[src/rtl/led_event_scheduler.sv]
// LED event scheduler: hit/miss flashes and game-over / game-clear lamp patterns,
// timed by a clk prescaler feeding a tick counter.
module led_event_scheduler #(
    parameter int TICK_DIV    = 50000,
    parameter int FLASH_TICKS = 100,
    parameter int BLINK_TICKS = 250
) (
    input  logic       clk,
    input  logic       rst,
    input  logic [2:0] state,
    input  logic       hit_evt,
    input  logic       miss_evt,
    output logic [3:0] led_red,
    output logic [3:0] led_green,
    output logic [3:0] led_blue,
    output logic       busy
);

    localparam int MAX_TICKS = (FLASH_TICKS > BLINK_TICKS) ? FLASH_TICKS : BLINK_TICKS;
    localparam int TW        = $clog2(MAX_TICKS) + 1;
    localparam int PW        = $clog2(TICK_DIV);

    typedef enum logic [2:0] {
        IDLE,
        FLASH_HIT,
        FLASH_MISS,
        OVER_BLINK,
        CLEAR_CHASE
    } mode_t;

    mode_t         mode;
    logic [PW-1:0] pre;
    logic [TW-1:0] tcnt;
    logic          hit_prev;
    logic          miss_prev;

    logic hit_edge;
    logic miss_edge;
    logic tick;
    logic flash_end;
    logic blink_end;

    assign hit_edge  = hit_evt & ~hit_prev;
    assign miss_edge = miss_evt & ~miss_prev;
    assign tick      = (pre == PW'(TICK_DIV - 1));
    assign flash_end = tick && (tcnt == TW'(FLASH_TICKS - 1));
    assign blink_end = tick && (tcnt == TW'(BLINK_TICKS - 1));

    // NOTE: every register here is state, so all assignments are non-blocking;
    // later assignments in the same branch deliberately override the defaults.
    always_ff @(posedge clk or posedge rst) begin
        if (rst) begin
            mode      <= IDLE;
            pre       <= '0;
            tcnt      <= '0;
            hit_prev  <= 1'b0;
            miss_prev <= 1'b0;
            led_red   <= 4'b0000;
            led_green <= 4'b0000;
            led_blue  <= 4'b0000;
            busy      <= 1'b0;
        end else begin
            hit_prev  <= hit_evt;
            miss_prev <= miss_evt;
            pre       <= tick ? '0 : pre + 1'b1;
            if (tick) tcnt <= tcnt + 1'b1;

            if (state == 3'd3) begin
                if (mode != OVER_BLINK) begin
                    mode      <= OVER_BLINK;
                    pre       <= '0;
                    tcnt      <= '0;
                    led_red   <= 4'b1111;
                    led_green <= 4'b0000;
                    led_blue  <= 4'b0000;
                    busy      <= 1'b1;
                end else if (blink_end) begin
                    tcnt    <= '0;
                    led_red <= ~led_red;
                end
            end else if (state == 3'd5) begin
                if (mode != CLEAR_CHASE) begin
                    mode      <= CLEAR_CHASE;
                    pre       <= '0;
                    tcnt      <= '0;
                    led_red   <= 4'b0000;
                    led_green <= 4'b0001;
                    led_blue  <= 4'b0000;
                    busy      <= 1'b1;
                end else if (blink_end) begin
                    tcnt      <= '0;
                    led_green <= {led_green[2:0], led_green[3]};
                end
            end else if (hit_edge && (mode == IDLE || mode == FLASH_HIT || mode == FLASH_MISS)) begin
                mode      <= FLASH_HIT;
                pre       <= '0;
                tcnt      <= '0;
                led_red   <= 4'b0000;
                led_green <= 4'b0000;
                led_blue  <= 4'b1111;
                busy      <= 1'b1;
            end else if (miss_edge && (mode == IDLE || mode == FLASH_MISS)) begin
                mode      <= FLASH_MISS;
                pre       <= '0;
                tcnt      <= '0;
                led_red   <= 4'b1111;
                led_green <= 4'b0000;
                led_blue  <= 4'b0000;
                busy      <= 1'b1;
            end else if (mode == OVER_BLINK || mode == CLEAR_CHASE || mode == IDLE || flash_end) begin
                // Pattern mode whose state code went away, idle, or flash expired.
                mode      <= IDLE;
                pre       <= '0;
                tcnt      <= '0;
                led_red   <= 4'b0000;
                led_green <= 4'b0000;
                led_blue  <= 4'b0000;
                busy      <= 1'b0;
            end
        end
    end

endmodule

[config.mk]
export PLATFORM = asap7
export DESIGN_NAME = led_event_scheduler
export DESIGN_NICKNAME = d
export VERILOG_FILES = /design/src/rtl/led_event_scheduler.sv
export SDC_FILE = /design/constraint.sdc
export NUM_CORES = 1
export LEC_CHECK = 0
export BUFFER_PORTS_ARGS = -buffer_cell BUFx2_ASAP7_75t_R
export CORE_ASPECT_RATIO = 0.75
export CORE_MARGIN = 2.5
export CORE_UTILIZATION = 55
export CORNER = BC
export DETAILED_ROUTE_END_ITERATION = 8
export MAX_ROUTING_LAYER = M5
export PLACE_DENSITY = 0.76
export SYNTH_ARGS = -nofsm -noshare
export SYNTH_HDL_FRONTEND = slang
export SYNTH_SLANG_ARGS = --single-unit
[constraint.sdc]
# times in ps, capacitances in fF
create_clock -name clk -period 385 [get_ports clk]
set_clock_uncertainty 15 [all_clocks]
set_input_delay 57.75 -clock clk [delete_from_list [all_inputs] [get_ports clk]]
set_output_delay 57.75 -clock clk [all_outputs]
set_load 5 [all_outputs]
## Yosys cells after proc, flatten, opt, wreduce, memory -nomap -nowiden

Index checks and enable logic that the tools add are counted.

- Word-level logic and storage cells: 95
- Bits in registers: 43

- $add $sub $neg: 2
- Reductions and logical operators: 15
- Eq/ne operators: 15
- Bitwise logic cells: 5
- Mux-type cells: 49

Operators by type and width:

| cell | number |
|---|---|
| $mux W16 | 8 |
| $mux W9 | 9 |
| $mux W4 | 18 |
| $mux W3 | 7 |
| $add A16 B1 Y16 const B | 1 |
| $eq A16 B16 Y1 const B | 1 |
| $add A9 B1 Y9 const B | 1 |
| $eq A3 B2 Y1 const B | 3 |
| $eq A9 B7 Y1 const B | 1 |
| $eq A9 B8 Y1 const B | 1 |
| $ne A3 B2 Y1 const B | 3 |
| $reduce_and A3 Y1 | 3 |
| $mux W1 | 7 |
| $eq A3 B3 Y1 const B | 2 |
| $logic_or A1 B1 Y1 | 6 |
| $reduce_bool A5 Y1 | 1 |
| $logic_and A1 B1 Y1 | 4 |
| $ne A4 B3 Y1 const B | 1 |
| $not A4 Y4 | 1 |
| $eq A3 B1 Y1 const B | 1 |
| $logic_not A3 Y1 | 1 |
| $ne A3 B3 Y1 const B | 1 |
| $and A1 B1 Y1 | 2 |
| $ne A2 B1 Y1 const B | 1 |
| $not A1 Y1 | 2 |

## Depth between registers and ports, before layout

Gate-level depths: netlist of the first run.

- Depth after elaboration: 9
- Gate-level depth with buffers: 8
- Depth with buffers taken out: 6

## Worst setup path after synthesis of the first run

No wires, ideal clock.

- Kind: flip-flop to flip-flop
- Start point: reg pre[0]
- End point: reg pre[15]
- Arrival time: 250.7 ps
- Path buffers: 0
- Data required time: 355.5 ps
- Setup slack: 104.8 ps
- Stages on the path, launching flop included: 7
- Setup time: 14.5 ps
- Cell sequence: DFFASRHQNx1 -> OR5x2 -> OR5x1 -> OR4x2 -> OR4x1 -> XOR2x2 -> AND2x4

- Cells in the longest elaborated chain, start to end: 8
- Elaborated cells between the ends (all ways): 12

Ends and longest elaborated chain:

| element | RTL line | RTL |
|---|---|---|
| from (decl) | 32 | `logic [PW-1:0] pre;` |
| from (signal assigned) | 65 | `pre <= tick ? '0 : pre + 1'b1;` |
| branches (longest 7 deep; another with $add A16 B1 Y16) | n/a |  |
| $mux W16 * | 68 | `if (state == 3'd3) begin` |

Every way passes the cells marked *.
A chain may end at the register's enable or synchronous reset.

## Final worst setup path of the first run

Ends and elaborated chain as after synthesis.

==> results of run 1 <==
==> how the worst max path moves through the flow <==
| stage | endpoint | from | cells after the start |
|---|---|---|---|
| 2_1_floorplan | pre[15] | pre[0] | 6 |
| 4_1_cts | pre[15] | pre[0] | 6 |
| 3_5_place_dp | pre[9] | state[0] | 8 |
| 6_report | pre[15] | pre[0] | 6 |
| 3_3_place_gp | pre[6] | state[0] | 8 |
| 5_1_grt | pre[15] | pre[0] | 7 |
==> registers in the layout (all words and copies together) (netlist names) <==
signal,cells
busy,1
hit_prev,1
led_blue,1
led_green,4
led_red,4
miss_prev,1
mode,3
pre,16
tcnt,9
==> stage by stage <==
| step | cell area [sq um] | hold WS, ps | instances |
|---|---|---|---|
| CTS | 36.63 | 10.82 | 328 |
| floorplan | 33.32 | 23.60 | 258 |
| global route | 36.63 | 8.531 | 328 |
| finish | 36.63 | 11.60 | 328 |
| detailed placement | 35.69 | 25.35 | 318 |
| global placement | 35.69 | 25.24 | 318 |
==> worst max-delay path: stages, from the launching register on <==
cell and delay, ps:
DFFASRHQNx1 60, OR5x2 49, OR5x1 43, OR4x2 41, OR4x1 32, XOR2x2 27, AND2x4 13
==> power breakdown <==
group	internal, mW	leakage [nW]	total (mW)	switching, mW
sequential	0.125	4.13	0.146	0.0212
clock	0.0423	0.571	0.0938	0.0515
combinational	0.0653	12.2	0.160	0.0947
==> final cells by class <==
class,instances,area (sq um),share of cell area
Clock buffer,7,0.7144,0.01951
Timing Repair Buffer,22,1.618,0.04419
Multi-Input combinational cell,151,15.05,0.4108
Tap cell,46,1.341,0.03662
Tie cell,40,1.750,0.04777
Sequential cell,40,15.16,0.4140
Inverter,21,0.9185,0.02508
Clock inverter,1,0.07290,0.001990
==> logic make-up after synthesis <==
group           Yosys count
flops                    40
other cells               1
simple gates            111
xor+xnor                  7
compound gates           33
buf+inv                  27
==> per-layer routing <==
layer	vias up	global-route usage	part of all wire
M7	-	-	0
M6	0	-	0
M5	0	0.009846	0.016
M4	14	0.02925	0.14
M3	127	0.07552	0.45
M2	1216	0.09797	0.39
M1	841	-	-
==> cell usage after synthesis (all sizes together) <==
master,count,area (sq um)
DFFASRHQN,40,15.16
NAND2,26,2.274
AND3,25,2.202
INV,21,0.9185
OR3,13,1.181
OR4,13,1.356
OR2,12,1.108
AND2,11,1.021
OAI21,11,1.283
AO21,9,0.7873
OA21,7,0.7144
OR5,7,0.8311
XOR2,7,1.123
BUF,6,0.4374
OA211,4,0.4666
NOR2,2,0.1750
AND4,1,0.1021
AND5,1,0.1166
AO22,1,0.1312
AOI211,1,0.1750
TIEHI,1,0.04374
==> timing repair <==
| item | in CTS | in global routing |
|---|---|---|
| setup buffers | 0 | 0 |
| hold buffers | 2 | 0 |
| hold endpoints to repair | 2 | 0 |
==> impl_metrics.csv, run 1 <==
group,metric,value,unit
outcome,status,"finished, final reports clean",
timing,fin_setup_tns,0,ps
synthesis,seq_area_frac_synth,0.4797,
floorplanning,die_x,13.75,um
critical_path,r2r-start,"pre[0]",
global_routing,grt_use_total,0.05631,
placed_design,hpwl,420.1,um
clock_network,clk_pin_slew,27,ps
detailed_routing,routedWlPerCell,1.683,um
power_and_ir_drop,power_leakage,16.92,nW
timing,finalSetupViolations,0,
clock_network,post_cts_resized,0,
timing,hold_viol,0,
placed_design,gp_congestion,0.5946,
detailed_routing,wl_m2,217,um
floorplanning,num_rows,23,
detailed_routing,m3RoutedLength,250,um
global_routing,grt_pass1_vias,1961,
timing,worst_slew_pin_slew,241.0,ps
floorplanning,dieArea,159.1,sq um
detailed_routing,drt-total-wl,552,um
global_routing,grt_overflow,0,
power_and_ir_drop,power_density,10930,mW/mm^2
synthesis,synth_comb_area_leader,"simple AND/OR/NAND/NOR gates",
synthesis,avgSynthCellArea,0.1443,sq um
layout,fill_cells,304,
synthesis,ys_ff_latch,40,
hold_path,hold_depth,2,
hold_path,hold_end,"miss_prev",
clock_network,insertion_delay,40,ps
detailed_routing,wl_m4,75,um
detailed_routing,drt_iter0_drc,103,
clock_network,clk_path_buf_depth,2,
detailed_routing,routed_via_density,6.701,
floorplanning,core,53.99,sq um
layout,nNetsFinal,288,
critical_path,critPathKind,"register to register",
synthesis,synth_warnings,1,
synthesis,synth_compound_area_frac,0.1125,
floorplanning,io_pins,20,
power_and_ir_drop,finalPower,0.4002,mW
timing,drv_slew,0,
detailed_routing,drc_errors,0,
synthesis,synthAdderAreaFrac,0,
global_routing,grt_max_degree,41,
synthesis,synthDistinctLibCells,27,
synthesis,yosys.area_share.simple,0.3280,
hold_path,hold_path.class,"input port to register",
clock_network,cts.sinks,40,
floorplanning,die_h,11.57,um
job,timing.max_cap.violations,0,
timing,fmax,3.411,GHz
layout,post-route-util,0.6784,
power_and_ir_drop,vdd_ir_drop_max,4257,uV
floorplanning,start_util,0.5855,
critical_path,r2r_end,"pre[15]",
critical_path,r2r_cells,6,
global_routing,grt_first_pass_wirelength,928,um
timing,rsz0062_at_grt,"false",
critical_path,required,397,ps
detailed_routing,vias,2198,
critical_path,r2r_setup_slack,92,ps
critical_path,path_max_fanout,6,
synthesis,synth_xor_area_frac,0.03552,
placed_design,place_ws,91.63,ps
detailed_routing,ant_nets,0,
timing,fin_ws,91.84,ps
layout,diodes,0,
clock_network,cts_tree,"built",
critical_path,endpoint_kind,"register",
synthesis,syn_inst,219,
detailed_routing,drtPass1Iterations,2,
layout,syn2layout_area_growth,15.87,%
clock_network,cts_buffers,5,
clock_network,root_buffer,"BUFx2",
clock_network,htree_levels,2,
synthesis,netlist_area,31.61,sq um
critical_path,cp.arrival,306,ps
layout,layout-drive-gt1-share,0.2695,
timing,post-route-period-util,0.7615,
placed_design,io_buffers,19,
layout,final_cell_mix,"DFFASRHQNx1 (40), TIEHIx1 (40), NAND2x1 (26), BUFx2 (26), AND3x1 (24)",
critical_path,critical_path.startpoint_type,"register",
hold_path,min-delay-start,"miss_evt",
timing,relSlewSlack,0.2469,
timing,period_minus_slack,293.2,ps
No activity file was read; power rests on OpenSTA's default activity.
==> run 2, diff against run 1 <==
--- a/config.mk
+++ b/config.mk
@@ -8,11 +8,11 @@
 export BUFFER_PORTS_ARGS = -buffer_cell BUFx2_ASAP7_75t_R
 export CORE_ASPECT_RATIO = 0.75
 export CORE_MARGIN = 2.5
-export CORE_UTILIZATION = 55
+export CORE_UTILIZATION = 54
 export CORNER = BC
 export DETAILED_ROUTE_END_ITERATION = 8
 export MAX_ROUTING_LAYER = M5
-export PLACE_DENSITY = 0.76
+export PLACE_DENSITY = 0.78
 export SYNTH_ARGS = -nofsm -noshare
 export SYNTH_HDL_FRONTEND = slang
 export SYNTH_SLANG_ARGS = --single-unit
==> constraint.sdc (replaced) <==
# times in ps, capacitances in fF
create_clock -name clk -period 250 [get_ports clk]
set_clock_uncertainty 15 [all_clocks]
set_input_delay 37.5 -clock clk [delete_from_list [all_inputs] [get_ports clk]]
set_output_delay 37.5 -clock clk [all_outputs]
set_load 5 [all_outputs]
==> run 2 against run 1 <==
The run now ends with negative setup slack unresolved. Combinational power grew 86%. Design area grew 8.5%. Utilization grew 5.3 points. Wire length grew 7.2%. Sequential share of layout area shrank 3.2 points. Clock power grew 43%. Fmax grew 17%. Critical path type unchanged.
==> impl_metrics.csv, run 2 (synthesis gave the netlist of run 1 again) <==
group,metric,value,unit
global_routing,grt_first_pass_wirelength,978,um
placed_design,io_buffers,19,
clock_network,cts_buffers,5,
detailed_routing,routed_via_density,6.329,
timing,period_minus_slack,251.2,ps
timing,relSlewSlack,0.6957,
floorplanning,dieArea,160.8,sq um
layout,syn2layout_area_growth,25.69,%
detailed_routing,wl_m2,228,um
critical_path,critPathKind,"register to register",
detailed_routing,wl_m4,82,um
clock_network,insertion_delay,39,ps
power_and_ir_drop,power_leakage,21.72,nW
clock_network,cts.sinks,40,
global_routing,grt_use_total,0.05946,
power_and_ir_drop,p_seq_frac,0.333,
power_and_ir_drop,clockPowerShare,0.208,
clock_network,root_buffer,"BUFx2",
placed_design,placed_area,38.13,sq um
outcome,violations,"negative setup slack",
layout,regMostFlops,"pre",
floorplanning,die_x,13.83,um
detailed_routing,drc_errors,0,
power_and_ir_drop,p_int,0.3845,mW
detailed_routing,m3RoutedLength,271,um
floorplanning,num_rows,23,
detailed_routing,vias,2291,
power_and_ir_drop,comb_power_share,0.460,
clock_network,htree_levels,2,
timing,drv_slew,0,
detailed_routing,drt-total-wl,592,um
critical_path,r2r_setup_slack,-1,ps
hold_path,hold_depth,3,
timing,fin_ws,-1.187,ps
timing,fmax,3.981,GHz
layout,layout-drive-gt1-share,0.3544,
timing,post-route-period-util,1.005,
placed_design,hpwl,460.1,um
critical_path,cp.arrival,263,ps
detailed_routing,drtPass1Iterations,3,
timing,hold_viol,0,
outcome,status,"finished with violations",
timing,worst_slew_pin_slew,97.37,ps
hold_path,hold_path.class,"input port to register",
placed_design,place_inst,345,
floorplanning,die_h,11.63,um
timing,rsz0062_at_grt,"true",
global_routing,grt_max_degree,41,
clock_network,cts_tree,"built",
detailed_routing,drt_iter0_drc,55,
power_and_ir_drop,power_density,16280,mW/mm^2
job,timing.max_cap.violations,0,
layout,final_area,39.73,sq um
critical_path,startpoint,"pre[1]",
hold_path,min-delay-start,"miss_evt",
critical_path,endpoint_kind,"register",
global_routing,grt_pass1_vias,2130,
global_routing,grt_overflow,0,
floorplanning,io_pins,20,
critical_path,r2r_cells,6,
floorplanning,core,54.33,sq um
detailed_routing,routedWlPerCell,1.635,um
placed_design,gp_congestion,0.5887,
layout,fin_cells,362,
detailed_routing,ant_nets,0,
critical_path,path_max_fanout,3,
layout,final_cell_mix,"DFFASRHQNx1 (40), TIEHIx1 (40), BUFx2 (30), BUFx3 (30), NAND2x1 (26)",
layout,reg.largest.list,"pre: 16 flops, tcnt: 9 flops",
floorplanning,start_util,0.5818,
timing,finalSetupViolations,1,
power_and_ir_drop,vdd_ir_drop_max,6914,uV
clock_network,clk_pin_slew,26,ps
power_and_ir_drop,switching_share,0.4057,
power_and_ir_drop,switchingPower,0.2624,mW
layout,nNetsFinal,323,
critical_path,r2r_end,"pre[15]",
clock_network,clk_path_buf_depth,2,
layout,diodes,0,
hold_path,hold_end,"miss_prev",
layout,largest_register_ffs,16,
layout,fill_cells,276,
critical_path,critical_path.startpoint_type,"register",
critical_path,r2r-start,"pre[1]",
critical_path,required,262,ps
[run 2: changes by cell type in the layout (fill, tap and decap cells not counted)]
cell,delta
BUFx3,+29
INVx3,-1
AO21x1,-1
OR4x1,-1
BUFx6f,+3
BUFx2,+4
OR4x2,+1
BUFx12,+1
BUFx8,-2
AO21x2,+1
[run 2: how the worst max path moves through the flow]
stage / end / slack, ps / cells past startpoint
floorplan: pre[15] / -18 / 6
CTS: pre[15] / -1 / 6
detailed placement: pre[14] / -3 / 7
global placement: pre[14] / 2 / 7
global route: pre[15] / -5 / 6
finish: pre[15] / -1 / 6
[run 2: through the flow]
step,power (mW),hold WS [ps],util,TNS (ps),setup slack (ps)
2_1_floorplan,0.4422,12.53,-,-45.49,-17.67
3_3_place_gp,0.5050,24.90,0.7018,0,1.559
3_5_place_dp,0.5075,24.93,0.7018,-2.862,-2.862
4_1_cts,0.6400,1.574,0.7238,-2.511,-1.152
5_1_grt,0.6724,1.669,0.7313,-9.554,-5.191
6_report,0.6469,4.345,0.7313,-1.187,-1.187
[run 2: cell type report]
type                       count  area (sq um)  share of cell area
tie                           40         1.750             0.04404
inverter                      21        0.9185             0.02312
timing repair buffer          57         4.811              0.1211
clock buffer                   7        0.6707             0.01688
sequential                    40         15.16              0.3817
multi-input combinational    151         15.08              0.3794
tap                           46         1.341             0.03376
[run 2: repair_timing]
item / in CTS / in global routing
hold buffers: 4 / 1
pin swaps: 9 / 7
setup buffers: 2 / 3
hold endpoints to repair: 2 / 1
setup endpoints to repair: 4 / 14
resized for setup: 1 / 1
[run 2: worst max-delay path, stage by stage (launching register included)]
cell and delay [ps]:
DFFASRHQNx1 49, OR5x2 41, OR5x1 31, OR4x2 32, OR4x1 30, XOR2x2 26
AND2x4 13
[run 2: power groups by stage]
stage,clock network [mW],logic [mW],registers (mW)
3_3_place_gp,0,0.285,0.220
6_report,0.134,0.297,0.215
5_1_grt,0.144,0.312,0.217
3_5_place_dp,0,0.288,0.220
4_1_cts,0.136,0.289,0.215
2_1_floorplan,0,0.221,0.221
[run 2: routing by layer]
layer / share of wire / vias up / global-route usage
M1: - / 910 / -
M2: 0.39 / 1251 / 0.1024
M3: 0.46 / 116 / 0.08171
M4: 0.14 / 14 / 0.02860
M5: 0.015 / 0 / 0.01131
M6: 0 / 0 / -
M7: 0 / - / -
==> run 3, diff against run 2 <==
--- a/config.mk
+++ b/config.mk
@@ -11,6 +11,7 @@
 export CORE_UTILIZATION = 54
 export CORNER = BC
 export DETAILED_ROUTE_END_ITERATION = 8
+export GPL_TIMING_DRIVEN = 0
 export MAX_ROUTING_LAYER = M5
 export PLACE_DENSITY = 0.78
 export SYNTH_ARGS = -nofsm -noshare
==> constraint.sdc (replaced) <==
# times in ps, capacitances in fF
create_clock -name clk -period 250 [get_ports clk]
set_clock_uncertainty 15 [all_clocks]
set_input_delay 12.5 -clock clk [delete_from_list [all_inputs] [get_ports clk]]
set_output_delay 12.5 -clock clk [all_outputs]
set_load 5 [all_outputs]
==> run 3 against run 2 <==
Fmax down 3.7%. Critical path type unchanged. Global-route usage up 0.055 points. Die area unchanged. First-iteration DRC count up 22%. The flow still finishes with violations (negative setup slack). Largest cell class is now multi-input gates.
==> impl_metrics.csv, run 3 (synthesis gave the netlist of run 1 again) <==
group,metric,value,unit
timing,fin_ws,-10.78,ps
critical_path,critPathKind,"register to register",
power_and_ir_drop,vdd_ir_drop_max,9239,uV
critical_path,endpoint_kind,"register",
layout,diodes,0,
detailed_routing,drt_iter0_drc,67,
clock_network,clk_path_buf_depth,2,
layout,largest_register_ffs,16,
detailed_routing,wl_m4,95,um
layout,regMostFlops,"pre",
critical_path,path_max_fanout,4,
clock_network,cts.sinks,40,
critical_path,critical_path.startpoint_type,"register",
floorplanning,die_x,13.83,um
clock_network,cts_buffers,5,
floorplanning,num_rows,23,
layout,final_cell_mix,"BUFx2 (44), DFFASRHQNx1 (40), TIEHIx1 (40)",
floorplanning,core,54.33,sq um
critical_path,cp.arrival,274,ps
power_and_ir_drop,power_leakage,21.90,nW
detailed_routing,wl_m2,224,um
clock_network,clk_pin_slew,27,ps
detailed_routing,m3RoutedLength,290,um
timing,relSlewSlack,0.2322,
power_and_ir_drop,finalPower,0.7028,mW
placed_design,gp_congestion,0.6046,
clock_network,htree_levels,2,
detailed_routing,drtPass1Iterations,3,
global_routing,grt_pass1_vias,2154,
floorplanning,dieArea,160.8,sq um
detailed_routing,drt-total-wl,620,um
outcome,violations,"negative setup slack",
layout,reg.largest.list,"pre: 16 flops, tcnt: 9 flops",
timing,period_minus_slack,260.8,ps
global_routing,grt_first_pass_wirelength,993,um
detailed_routing,drc_errors,0,
timing,post-route-period-util,1.043,
layout,layout-drive-gt1-share,0.3785,
timing,finalSetupViolations,12,
hold_path,hold_path.class,"input port to register",
global_routing,grt_overflow,0,
outcome,status,"finished with violations",
global_routing,grt_use_total,0.06001,
detailed_routing,vias,2367,
timing,drv_slew,0,
clock_network,root_buffer,"BUFx2",
layout,mostFrequentLayoutCell,"BUFx2",
detailed_routing,routed_via_density,6.380,
timing,fin_setup_tns,-81.20,ps
floorplanning,die_h,11.63,um
layout,syn2layout_area_growth,28.65,%
timing,rsz0062_at_grt,"true",
clock_network,insertion_delay,39,ps
timing,fmax,3.835,GHz
layout,nNetsFinal,331,
critical_path,required,263,ps
timing,worst_slew_pin_slew,245.7,ps
timing,hold_viol,0,
layout,post-route-util,0.7485,
placed_design,hpwl,421.3,um
floorplanning,io_pins,20,
job,timing.max_cap.violations,0,
clock_network,cts_tree,"built",
power_and_ir_drop,power_density,17280,mW/mm^2
detailed_routing,ant_nets,0,
placed_design,io_buffers,19,
floorplanning,start_util,0.5818,
global_routing,grt_max_degree,41,
detailed_routing,routedWlPerCell,1.671,um
-- run 3: worst paths after layout --
path                           endpoint          from  depth (start not counted)  slack, ps
setup / recovery                pre[15]        pre[2]                          6        -11
max in group asynchronous       tcnt[3]           rst                          2        163
hold reg to reg            led_green[2]  led_green[2]                          1         26
min in group asynchronous        pre[0]           rst                          2         12
setup reg to reg                pre[15]        pre[2]                          6        -11
hold / removal                miss_prev      miss_evt                          5          4
-- run 3: what timing repair did --
action | CTS | global route
endpoints found under the hold margin | 8 | 0
gates cloned | 0 | 1
hold buffers | 15 | 0
setup endpoints to repair | 19 | 23
pin swaps | 14 | 13
setup buffers | 19 | 6
gates resized for setup | 4 | 9
-- run 3: stage by stage --
step           area [sq um]  instances  hold WS [ps]  setup slack [ps]
2_1_floorplan         33.37        258        -12.47            -17.67
3_3_place_gp          36.10        323       -0.1298            -26.52
3_5_place_dp          36.10        323        0.1328            -27.47
4_1_cts               39.77        365         2.517            -15.84
5_1_grt               40.66        371         3.710            -15.76
6_report              40.66        371         4.070            -10.78
-- run 3: area by class of cell --
type                       count  area, sq um
clock inverter                 1      0.07290
tie                           40        1.750
clock buffer                   7       0.6707
tap                           46        1.341
sequential                    40        15.16
multi-input combinational    151        15.21
timing repair buffer          59        4.841
buffer                         6       0.6998
inverter                      21       0.9185
fill                         268        13.66
-- run 3: power breakdown --
part           leakage [nW]  internal [mW]  switching, mW
clock network         0.538         0.0614         0.0802
registers              4.13          0.193         0.0235
logic                  17.2          0.167          0.178
total                  21.9          0.421          0.282
-- run 3: routing by layer --
layer,vias up,GRT usage,part of all wire
M7,-,-,0
M6,0,-,0
M5,0,0.008291,0.016
M4,16,0.03030,0.15
M3,141,0.08601,0.47
M2,1283,0.1008,0.36
M1,927,-,-
-- run 3: critical path, stage by stage, from the launching register on --
cell         delay, ps
DFFASRHQNx1         50
OR5x2               43
OR5x1               36
OR4x2               35
OR4x1               30
XOR2x2              26
AND2x4              13
